**config.mk**
```make
export PLATFORM = asap7
export DESIGN_NAME = reg_mask_encoder
export DESIGN_NICKNAME = d
export VERILOG_FILES = /design/src/rtl/ppu_regfile_pkg.sv /design/src/rtl/lowest_set_encoder.sv /design/src/rtl/reg_mask_encoder.sv
export SDC_FILE = /design/constraint.sdc
export NUM_CORES = 1
export LEC_CHECK = 0
export ABC_AREA = 1
export BUFFER_PORTS_ARGS = -buffer_cell BUFx2_ASAP7_75t_R
export CORE_UTILIZATION = 40
export CORNER = WC
export CTS_CLUSTER_DIAMETER = 5
export DETAILED_ROUTE_END_ITERATION = 12
export PLACE_DENSITY_LB_ADDON = 0.08
export SYNTH_ARGS = -nofsm -noshare
export SYNTH_HDL_FRONTEND = slang
export SYNTH_HIERARCHICAL = 1
export SYNTH_MINIMUM_KEEP_SIZE = 0
export SYNTH_SLANG_ARGS = --single-unit
```
**constraint.sdc**
```tcl
# times in ps, capacitances in fF
create_clock -name clk -period 1360 [get_ports clk]
set_input_delay 136 -clock clk [delete_from_list [all_inputs] [get_ports clk]]
set_output_delay 136 -clock clk [all_outputs]
set_load 2 [all_outputs]
```
**src/rtl/ppu_regfile_pkg.sv**
```systemverilog
// Shared register-file constants and types for the PPU writeback/context-save path.
package ppu_regfile_pkg;

    localparam int unsigned N_REGS = 32;
    localparam int unsigned IDX_W  = 5;

    typedef logic [IDX_W-1:0]  reg_idx_t;
    typedef logic [N_REGS-1:0] reg_mask_t;

    typedef enum logic [1:0] {
        IDLE,
        SCAN,
        DONE
    } enc_state_t;

endpackage

```
**src/rtl/lowest_set_encoder.sv**
```systemverilog
// Combinational priority encoder: index of the lowest set bit of a register mask.
module lowest_set_encoder
    import ppu_regfile_pkg::*;
(
    input  reg_mask_t mask,
    output reg_idx_t  idx,
    output logic      any
);

    always_comb begin
        idx = '0;
        // Walk downward so the lowest set bit is the last assignment to stick.
        for (int i = N_REGS - 1; i >= 0; i--) begin
            if (mask[i]) begin
                idx = reg_idx_t'(i);
            end
        end
    end

    assign any = |mask;

endmodule

```
**src/rtl/reg_mask_encoder.sv**
```systemverilog
// Sequential 32-to-5 encoder: walks a multi-hot register mask, one index per accepted transfer.
// Optional emit counter enabled by defining REG_MASK_ENCODER_COUNT_EN.
module reg_mask_encoder
    import ppu_regfile_pkg::*;
(
    input  logic             clk,
    input  logic             reset,
    input  logic             load,
    input  logic [N_REGS-1:0] mask_in,
    input  logic             flush,
    output logic [IDX_W-1:0] idx,
    output logic             idx_valid,
    input  logic             out_ready,
    output logic             busy,
`ifdef REG_MASK_ENCODER_COUNT_EN
    output logic [IDX_W:0]   emit_count,
`endif
    output logic             done
);

    enc_state_t state_q, state_d;
    reg_mask_t  pending_q, pending_d;
    reg_idx_t   low_idx;
    logic       pend_any;
    logic       xfer;
    reg_mask_t  pending_clr;

    lowest_set_encoder u_enc (
        .mask (pending_q),
        .idx  (low_idx),
        .any  (pend_any)
    );

    assign xfer        = (state_q == SCAN) && out_ready;
    assign pending_clr = pending_q & ~(reg_mask_t'(1) << low_idx);

    always_comb begin
        state_d   = state_q;
        pending_d = pending_q;
        unique case (state_q)
            IDLE: begin
                if (load) begin
                    pending_d = mask_in;
                    state_d   = (mask_in != '0) ? SCAN : DONE;
                end
            end
            SCAN: begin
                if (flush) begin
                    state_d   = IDLE;
                    pending_d = '0;
                end else if (!pend_any) begin
                    state_d = DONE;
                end else if (xfer) begin
                    pending_d = pending_clr;
                    if (pending_clr == '0) begin
                        state_d = DONE;
                    end
                end
            end
            DONE: begin
                state_d   = IDLE;
                pending_d = '0;
            end
            default: begin
                state_d   = IDLE;
                pending_d = '0;
            end
        endcase
    end

    always_ff @(posedge clk) begin
        if (reset) begin
            state_q   <= IDLE;
            pending_q <= '0;
        end else begin
            state_q   <= state_d;
            pending_q <= pending_d;
        end
    end

    assign idx       = low_idx;
    assign idx_valid = (state_q == SCAN);
    assign busy      = (state_q != IDLE);
    assign done      = (state_q == DONE);

`ifdef REG_MASK_ENCODER_COUNT_EN
    logic [IDX_W:0] count_q, count_d;

    // Counts every handshake, including one that lands on the flush cycle.
    always_comb begin
        count_d = count_q;
        if (state_q == IDLE && load) begin
            count_d = '0;
        end else if (xfer) begin
            count_d = count_q + 1'b1;
        end
    end

    always_ff @(posedge clk) begin
        if (reset) begin
            count_q <= '0;
        end else begin
            count_q <= count_d;
        end
    end

    assign emit_count = count_q;
`endif

endmodule

```
[After elaboration in Yosys (flattened, before gate mapping)]
Index checks and enable logic that the tools add are counted.
Cells by class
  equality and inequality tests: 7
  shifts and indexed selects: 1
  muxes and demuxes: 44
  bitwise gates (word level): 2
  reduce and logical (&&, ||, !) cells: 8
Operators with widths (count)
  5-bit two-way mux: 32
  32-bit two-way mux: 4
  32-bit case mux with 2 select lines: 1
  32-bit AND: 1
  32-bit logical NOT: 1
  32-bit inverter: 1
  32-bit nonzero test: 1
  32-bit OR reduction: 1
  1-bit by 5-bit left shift with 32-bit output (first input constant): 1
  2-bit two-way mux: 6
  4-bit by 3-bit != test with 1-bit output (second input constant): 2
  3-bit by 2-bit != test with 1-bit output (second input constant): 2
  3-bit AND reduction: 2
  2-bit case mux with 2 select lines: 1
  2-bit by 1-bit == test with 1-bit output (second input constant): 1
  2-bit == test (second input constant): 1
  2-bit logical NOT: 1
  2-bit != test (second input constant): 1
  2-bit nonzero test: 1
  1-bit logical AND: 1
Storage, ports and cells
  bits in registers: 34
  bits of input ports: 37
  output and inout port bits: 8
  logic and storage cells: 64

[Logic depth before layout (Yosys ltp)]
Gate-level depths: netlist (run 1).
  word-level depth: 41
  depth in mapped cells: 31
  mapped depth without buffers: 30

[Modules after synthesis]
The synthesis (run 1) kept the hierarchy.
Modules (own cells, without submodules)
  reg_mask_encoder: instances 1, cells an instance 352, area an instance 41.028 um2, seq. area each 9.914 um2
  lowest_set_encoder: instances 1, cells an instance 80, area an instance 6.969 um2, seq. area each 0.000 um2

[Worst setup path after synthesis (run 1)]
OpenSTA, ideal clock, no wires.
  kind: reg2reg
  start: register pending_q[30]
  end: register state_q[0]
  arrival: 772.0 ps
  data required time: 1330.0 ps
  path slack: 558.0 ps
  cell stages (with the launch flop): 32
  path buffers: 1
  period minus slack after synthesis: 802.0 ps
  cells stage by stage: DFFHQNx1 INVx1 INVx1 AOI21x1 OAI21x1 AOI21x1 OAI21x1 AOI21x1 OAI21x1 AOI21x1 OAI21x1 AOI21x1 OAI21x1 AOI21x1 OAI21x1 AOI21x1 OAI21x1 NAND2x1 AOI21x1 BUFx12f NOR2x2 NAND2x2 NOR2x1 AOI21x1 NOR2x1 NAND2x1 NOR2x1 NAND2x2 NOR2x1 NAND2x1 AOI21x1 AOI21x1
Between the ends
  cells in the longest elaborated chain, start to end: 37
  elaborated cells between the ends (all ways): 42
  classes of those cells: 2 x eq/ne; 1 x shift; 34 x mux; 2 x bitwise; 3 x reduce/logical
Ends and longest elaborated chain
  start: declaration: RTL line reg_mask_encoder.sv:22  | reg_mask_t pending_q, pending_d;
  start signal: assignment: RTL line reg_mask_encoder.sv:77  | pending_q <= pending_d;
  5-bit two-way mux (31 in a row): RTL line lowest_set_encoder.sv:14  | if (mask[i]) begin
  named net idx[0]: RTL line reg_mask_encoder.sv:11  | output logic [IDX_W-1:0] idx,
  1-bit by 5-bit left shift with 32-bit output: RTL line reg_mask_encoder.sv:35  | assign pending_clr = pending_q & ~(reg_mask_t'(1) << low_idx);
  32-bit inverter: RTL line reg_mask_encoder.sv:35
  32-bit AND: RTL line reg_mask_encoder.sv:35
  32-bit logical NOT: RTL line reg_mask_encoder.sv:55  | if (pending_clr == '0) begin
  4-bit by 3-bit != test with 1-bit output (no line)
  3-bit AND reduction (no line)
  end signal: assignment: RTL line reg_mask_encoder.sv:76  | state_q <= state_d;
  end: declaration: RTL line reg_mask_encoder.sv:21  | enc_state_t state_q, state_d;
The timed path passes the listed nets, and every way through them passes these cells.
A chain may end at the register's enable or synchronous reset.

[Worst setup path in the final report (run 1)]
  start: register pending_q[28]
  end: register state_q[0]
Between the ends
  cells in the longest elaborated chain, start to end: 35
  elaborated cells between the ends (all ways): 40
  classes of those cells: 2 x eq/ne; 1 x shift; 32 x mux; 2 x bitwise; 3 x reduce/logical
Ends and longest elaborated chain (RTL line)
  5-bit two-way mux (29 in a row): lowest_set_encoder.sv:14
  1-bit by 5-bit left shift with 32-bit output: reg_mask_encoder.sv:35
  32-bit inverter: reg_mask_encoder.sv:35
  32-bit AND: reg_mask_encoder.sv:35
  32-bit logical NOT: reg_mask_encoder.sv:55
  4-bit by 3-bit != test with 1-bit output (no line)
  3-bit AND reduction (no line)
Parallel ways exist; a longest one is shown, timed or not.

==> results of run 1 <==
-- cell type report --
cell class | count | area [µm²]
fill | 658 | 65.3
clock buffer | 8 | 0.904
tap | 80 | 2.33
multi-input combinational | 289 | 32.0
timing repair buffer | 48 | 3.50
inverter | 86 | 3.91
sequential | 34 | 9.91
-- worst max-delay path, delay by kind of cell, from the launching register on --
family	cells	cell delay, ps
AOI/OAI and AO/OA	9	335
DFF	1	89
buffers and inverters	2	97
and+or+nand+nor	12	368
-- Yosys cell counts, types with 10 or more instances --
cell / n / area, µm²
INVx1: 80 / 3.50
AOI21x1: 46 / 5.37
NOR2x1: 43 / 3.76
NAND2x1: 36 / 3.15
DFFHQNx1: 34 / 9.91
OA21x2: 29 / 2.96
OAI21x1: 25 / 2.92
AO21x1: 23 / 2.01
AOI221x1: 16 / 3.27
BUFx2: 16 / 1.17
AND3x1: 10 / 0.875
-- cell families (layout without fill, tap and decap cells) --
family,Yosys count,after routing,share of synthesized area
AOI/OAI and AO/OA,143,143,0.358
buffers and inverters,109,142,0.127
and+or+nand+nor,146,146,0.309
DFF,34,34,0.207
-- how the worst min path moves through the flow --
stage | endpoint | slack, ps | depth (start not counted)
6_report | pending_q[29] | 91 | 1
5_1_grt | pending_q[29] | 95 | 1
4_1_cts | pending_q[29] | 91 | 1
3_5_place_dp | pending_q[29] | 88 | 1
3_3_place_gp | pending_q[27] | 90 | 1
2_1_floorplan | pending_q[26] | 86 | 1
-- state kept, by name (all words and copies together), names as in the netlist --
signal and count:
state_q 2, pending_q 32
-- routing by layer --
| metal | routed length [µm] | global-route usage | share of wire | up-vias |
|---|---|---|---|---|
| M1 | - | - | - | 1495 |
| M2 | 527 | 0.216 | 0.46 | 2027 |
| M3 | 510 | 0.157 | 0.45 | 139 |
| M4 | 70 | 0.0223 | 0.062 | 28 |
| M5 | 26 | 0.0205 | 0.023 | 0 |
| M6 | 0 | 0 | 0 | 0 |
| M7 | 0 | 0 | 0 | - |
-- power by group through the flow --
| stage | registers (mW) | logic [mW] | clock network, mW |
|---|---|---|---|
| after floorplan | 0.0301 | 0.0440 | 0 |
| final | 0.0298 | 0.0485 | 0.0174 |
| after global placement | 0.0307 | 0.0488 | 0 |
| after CTS | 0.0298 | 0.0487 | 0.0177 |
| after global routing | 0.0300 | 0.0513 | 0.0184 |
| after detailed placement | 0.0307 | 0.0486 | 0 |
-- placed cells by master, fill, tap and decap left out --
cell      synthesis  final
OR3x1             4      4
INVx2             3      3
OA21x2           29     29
AND2x2            7      7
OAI21x1          25     25
BUFx10            0      1
NOR2x1           43     43
AOI21x1          46     46
INVx3             2      2
OA211x2           1      1
INVx4             1      1
NAND3x1           9      9
AO21x1           23     23
AND4x1            7      7
AOI211x1          3      3
AND5x1            1      1
NAND3x2           1      1
DFFHQNx1         34     34
BUFx2            16     49
NAND2x1          36     36
AOI221x1         16     16
BUFx4f            2      1
BUFx4             0      5
NOR2x2            3      3
OR4x1             9      9
AND3x1           10     10
INVx1            80     80
OR2x2             5      5
NOR3x1            8      8
NAND2x2           3      3
-- per-stage QoR --
stage | utilization | setup WS (ps) | total power, mW | cells | hold WS [ps]
2_1_floorplan | - | 558 | 0.0741 | 432 | 86.1
3_3_place_gp | 0.438 | 443 | 0.0794 | 537 | 89.9
3_5_place_dp | 0.438 | 447 | 0.0793 | 537 | 88.2
4_1_cts | 0.446 | 442 | 0.0962 | 545 | 90.7
5_1_grt | 0.446 | 399 | 0.0998 | 545 | 94.6
6_report | 0.446 | 444 | 0.0957 | 545 | 90.5
==> qor.yml, run 1 <==
outcome:
  status: "finished, final reports clean"
global_route:
  grt_start_max_net_pins: 36
  grt_pass1_wl_um: 1770
  first_global_vias: 3461
  track_usage: 0.0851
  overflow: 0
clock_network:
  cts_hold_buf: 0
  root_buffer: "BUFx4"
  h-tree-depth: 2
  cts_tree: "built"
  clk_pin_slew_ps: 33
  cts_setup_buffers: 0
  clockBufferDepth: 2
  worstSkewPairLatency_ps: 80
  cts-resized-gates: 0
  clock-sinks: 34
  numCtsBuffers: 5
drt:
  drtIter0Drc: 41
  post_drt_wl_per_cell_um: 2.08
  ant_nets: 0
  drtPass1Iterations: 3
  drc: 0
  drt_wl_total_um: 1130
  viasPerCell: 6.77
  vias: 3689
setup_path:
  r2r-start: "pending_q[28]"
  critPathMaxFanout: 7
  crit_chain: "INVx1 -> NOR2x1 -> OA21x2 -> OA211x2 -> NOR2x1 -> OR3x1 -> AOI211x1 -> OR3x1 -> NAND2x1 -> AOI211x1 -> OAI21x1 -> AOI211x1 -> INVx3 -> NOR2x2 -> NAND3x1 -> OAI21x1 -> NAND2x1 -> NOR2x1 -> NAND3x2 -> NOR2x1 -> NAND2x1 -> AOI21x1 -> AOI21x1"
  reg2reg_slack_ps: 444
  cp_data_arrival_time_ps: 975
  worst_r2r_endpoint: "state_q[0]"
  critPathCaptureType: "flop"
  reg2reg_depth: 23
  crit_path_start_kind: "flop"
  cp-startpoint: "pending_q[28]"
  cpPeakStageDelay_ps: 110
  critPathCapture: "state_q[0]"
  cp.required_ps: 1419
  critPathSlowestCell: "AOI211x1"
  critPathKind: "flop to flop"
  cp_common_cell: "NOR2x1"
timing:
  fmax_ghz: 1.09
  hold_viol_final: 0
  setup_violations: 0
  timing.setup.tns_ps: 0
  rsz0062_at_grt: "false"
  layout_min_cycle_time_ps: 916
  tightest_slew_ps: 255
  period_share: 0.673
  relSlewSlack: 0.202
  drv_slew: 0
  finClkSkew_ps: 4.74
min_path:
  hold_class: "flop to flop"
  hp-start: "pending_q[29]"
floorplanning:
  rows: 40
  die_area_um2: 168
  die_y_um: 13.0
  io-pin-count: 45
  dieWidth_um: 13.0
  core_um2: 118
  start_util: 0.407
synth:
  synth_area_um2: 48.0
  synthFlopType: "DFFHQNx1"
  synth.avg_cell_area_um2: 0.111
  ys_types: 31
  netlist_instances: 432
  syn_nets: 469
  async_reset_ff_frac: 0
  synth-seq-cells: 34
  synth-warning-count: 33
  ys_seq_area_frac: 0.207
power:
  p_int_mw: 0.0539
  p_sw_frac: 0.432
  vdd_ir_drop_max_uv: 689
  p_comb_frac: 0.507
  power.switching_mw: 0.0413
  leakagePower_nw: 507
  power_density_nw_per_um2: 1820
  clkPwrFrac: 0.181
  seq_power_share: 0.312
placed_design:
  placed_area_um2: 51.6
  io_buffers: 44
  dp_hpwl_um: 930
  globalplace.congestion: 0.567
cells_and_area:
  area_delta_synth_final_pct: 9.48
  drive_gt1_frac: 0.239
  fin_area_um2: 52.5
  num-nets-final: 501
  diodes: 0
flow_run:
  maxCapViolCount: 0
Power figures use the tool's default switching activity.
==> run 2, diff against run 1 <==
==> constraint.sdc (replaced) <==
# times in ps, capacitances in fF
create_clock -name clk -period 750 [get_ports clk]
set_input_delay 75 -clock clk [delete_from_list [all_inputs] [get_ports clk]]
set_output_delay 75 -clock clk [all_outputs]
set_load 2 [all_outputs]
==> qor.yml, run 2 (synthesized netlist as in run 1, its figures left out) <==
outcome:
  status: "complete, but fails checks"
  violations: "negative setup slack"
cells_and_area:
  instances_no_fill: 633
  max_flop_register: "pending_q"
  area_delta_synth_final_pct: 24.8
  drive_gt1_frac: 0.367
  diodes: 0
  layout_common_cells: "105 x BUFx2, 78 x INVx1, 46 x AOI21x1"
  num-nets-final: 589
  largestRegisters: "pending_q: 32 flops, state_q: 2 flops"
  fin_area_um2: 59.9
  layout_commonest_cell: "BUFx2"
  largest_register_ffs: 32
setup_path:
  cp_data_arrival_time_ps: 894
  worst_r2r_endpoint: "state_q[0]"
  crit_path_start_kind: "flop"
  cp_common_cell: "AOI21x1"
  critPathTopFamily: "compound AO/OA/AOI/OAI gates"
  critPathBufInv: 3
  critPathCaptureType: "flop"
  path_depth: 29
  cp.required_ps: 809
  r2r-start: "pending_q[30]"
  critPathMaxFanout: 6
  critPathKind: "flop to flop"
  cpPeakStageDelay_ps: 86
  critPathSlowestCell: "DFFHQNx1"
  reg2reg_depth: 29
  reg2reg_slack_ps: -84
placed_design:
  dp_slack_ps: -78.6
  place_inst: 615
  dp_hpwl_um: 1010
  placed_area_um2: 57.7
  io_buffers: 44
  globalplace.congestion: 0.594
global_route:
  first_global_vias: 3829
  grt_start_max_net_pins: 38
  track_usage: 0.0919
  grt_pass1_wl_um: 1940
  overflow: 0
drt:
  drtIter0Drc: 41
  viasPerCell: 6.44
  ant_nets: 0
  drtPass1Iterations: 3
  vias: 4079
  drc: 0
  drt_wl_total_um: 1230
  post_drt_wl_per_cell_um: 1.94
timing:
  layout_min_cycle_time_ps: 834
  fmax_ghz: 1.20
  tightest_slew_ps: 169
  period_share: 1.11
  timing.setup.tns_ps: -295
  drv_slew: 0
  setup_ws_ps: -84.2
  setup_violations: 12
  hold_viol_final: 0
  finClkSkew_ps: 5.17
  rsz0062_at_grt: "true"
  relSlewSlack: 0.473
floorplanning:
  die_y_um: 13.0
  rows: 40
  core_um2: 118
  die_area_um2: 168
  start_util: 0.407
  io-pin-count: 45
  dieWidth_um: 13.0
clock_network:
  h-tree-depth: 2
  clockBufferDepth: 2
  worstSkewPairLatency_ps: 80
  cts_tree: "built"
  root_buffer: "BUFx4"
  clock-sinks: 34
  cts_hold_buf: 0
  clk_pin_slew_ps: 34
  numCtsBuffers: 5
min_path:
  min_to: "pending_q[2]"
  min_path_cells: 3
  hp-start: "mask_in[2]"
  hold_class: "input port to flop"
flow_run:
  maxCapViolCount: 0
power:
  vdd_ir_drop_max_uv: 1150
  power_density_nw_per_um2: 3200
  leakagePower_nw: 641
## run 2: changes by cell type in the layout (fill, tap and decap cells not counted), sizes merged
cell  previous run  this run
BUF             56       143
INV             86        87
## run 2: cell type report
cell class	count	area, µm²
Clock buffer	7	0.656
Inverter	86	3.94
Timing Repair Buffer	136	10.7
Multi-Input combinational cell	289	32.3
Sequential cell	34	9.91
Fill cell	706	57.9
Tap cell	80	2.33
Clock inverter	1	0.0729
## run 2: routing by layer
metal | wire [µm] | GRT usage
M4 | 80 | 0.0184
M2 | 548 | 0.235
M3 | 578 | 0.177
M5 | 21 | 0.0166
M7 | 0 | 0
M6 | 0 | 0
## run 2: per-stage QoR
stage,utilization,power [mW],hold slack (ps)
5_1_grt,0.509,0.200,39.2
2_1_floorplan,-,0.134,86.1
3_3_place_gp,0.490,0.159,100
3_5_place_dp,0.490,0.160,100
4_1_cts,0.500,0.188,36.5
6_report,0.509,0.192,36.1
## run 2: power breakdown
group / internal [mW] / total [mW] / switching (mW) / leakage [nW]
logic: 0.0488 / 0.112 / 0.0630 / 534
registers: 0.0490 / 0.0530 / 0.00387 / 96.1
clock network: 0.0119 / 0.0266 / 0.0147 / 11.2
## run 2: worst register-to-register path: cells and delay by family, from the launching register on
family	cells	stage delay, ps
AND/OR/NAND/NOR	8	238
flip-flops	1	86
buffers and inverters	3	80
AO/OA/AOI/OAI	18	409
## run 2: worst max-delay path by stage
| stage | start | to | slack, ps |
|---|---|---|---|
| 2_1_floorplan | pending_q[30] | state_q[0] | -52 |
| 3_3_place_gp | pending_q[31] | state_q[0] | -76 |
| 3_5_place_dp | pending_q[30] | state_q[0] | -79 |
| 4_1_cts | pending_q[30] | state_q[0] | -79 |
| 5_1_grt | pending_q[30] | state_q[0] | -125 |
| 6_report | pending_q[30] | state_q[0] | -84 |
## run 2: timing repair
item,4_1_cts,5_1_grt
endpoints found under the hold margin,0,0
pin swaps,12,14
gates resized for setup,8,21
setup endpoints to repair,4,32
setup buffers,5,12
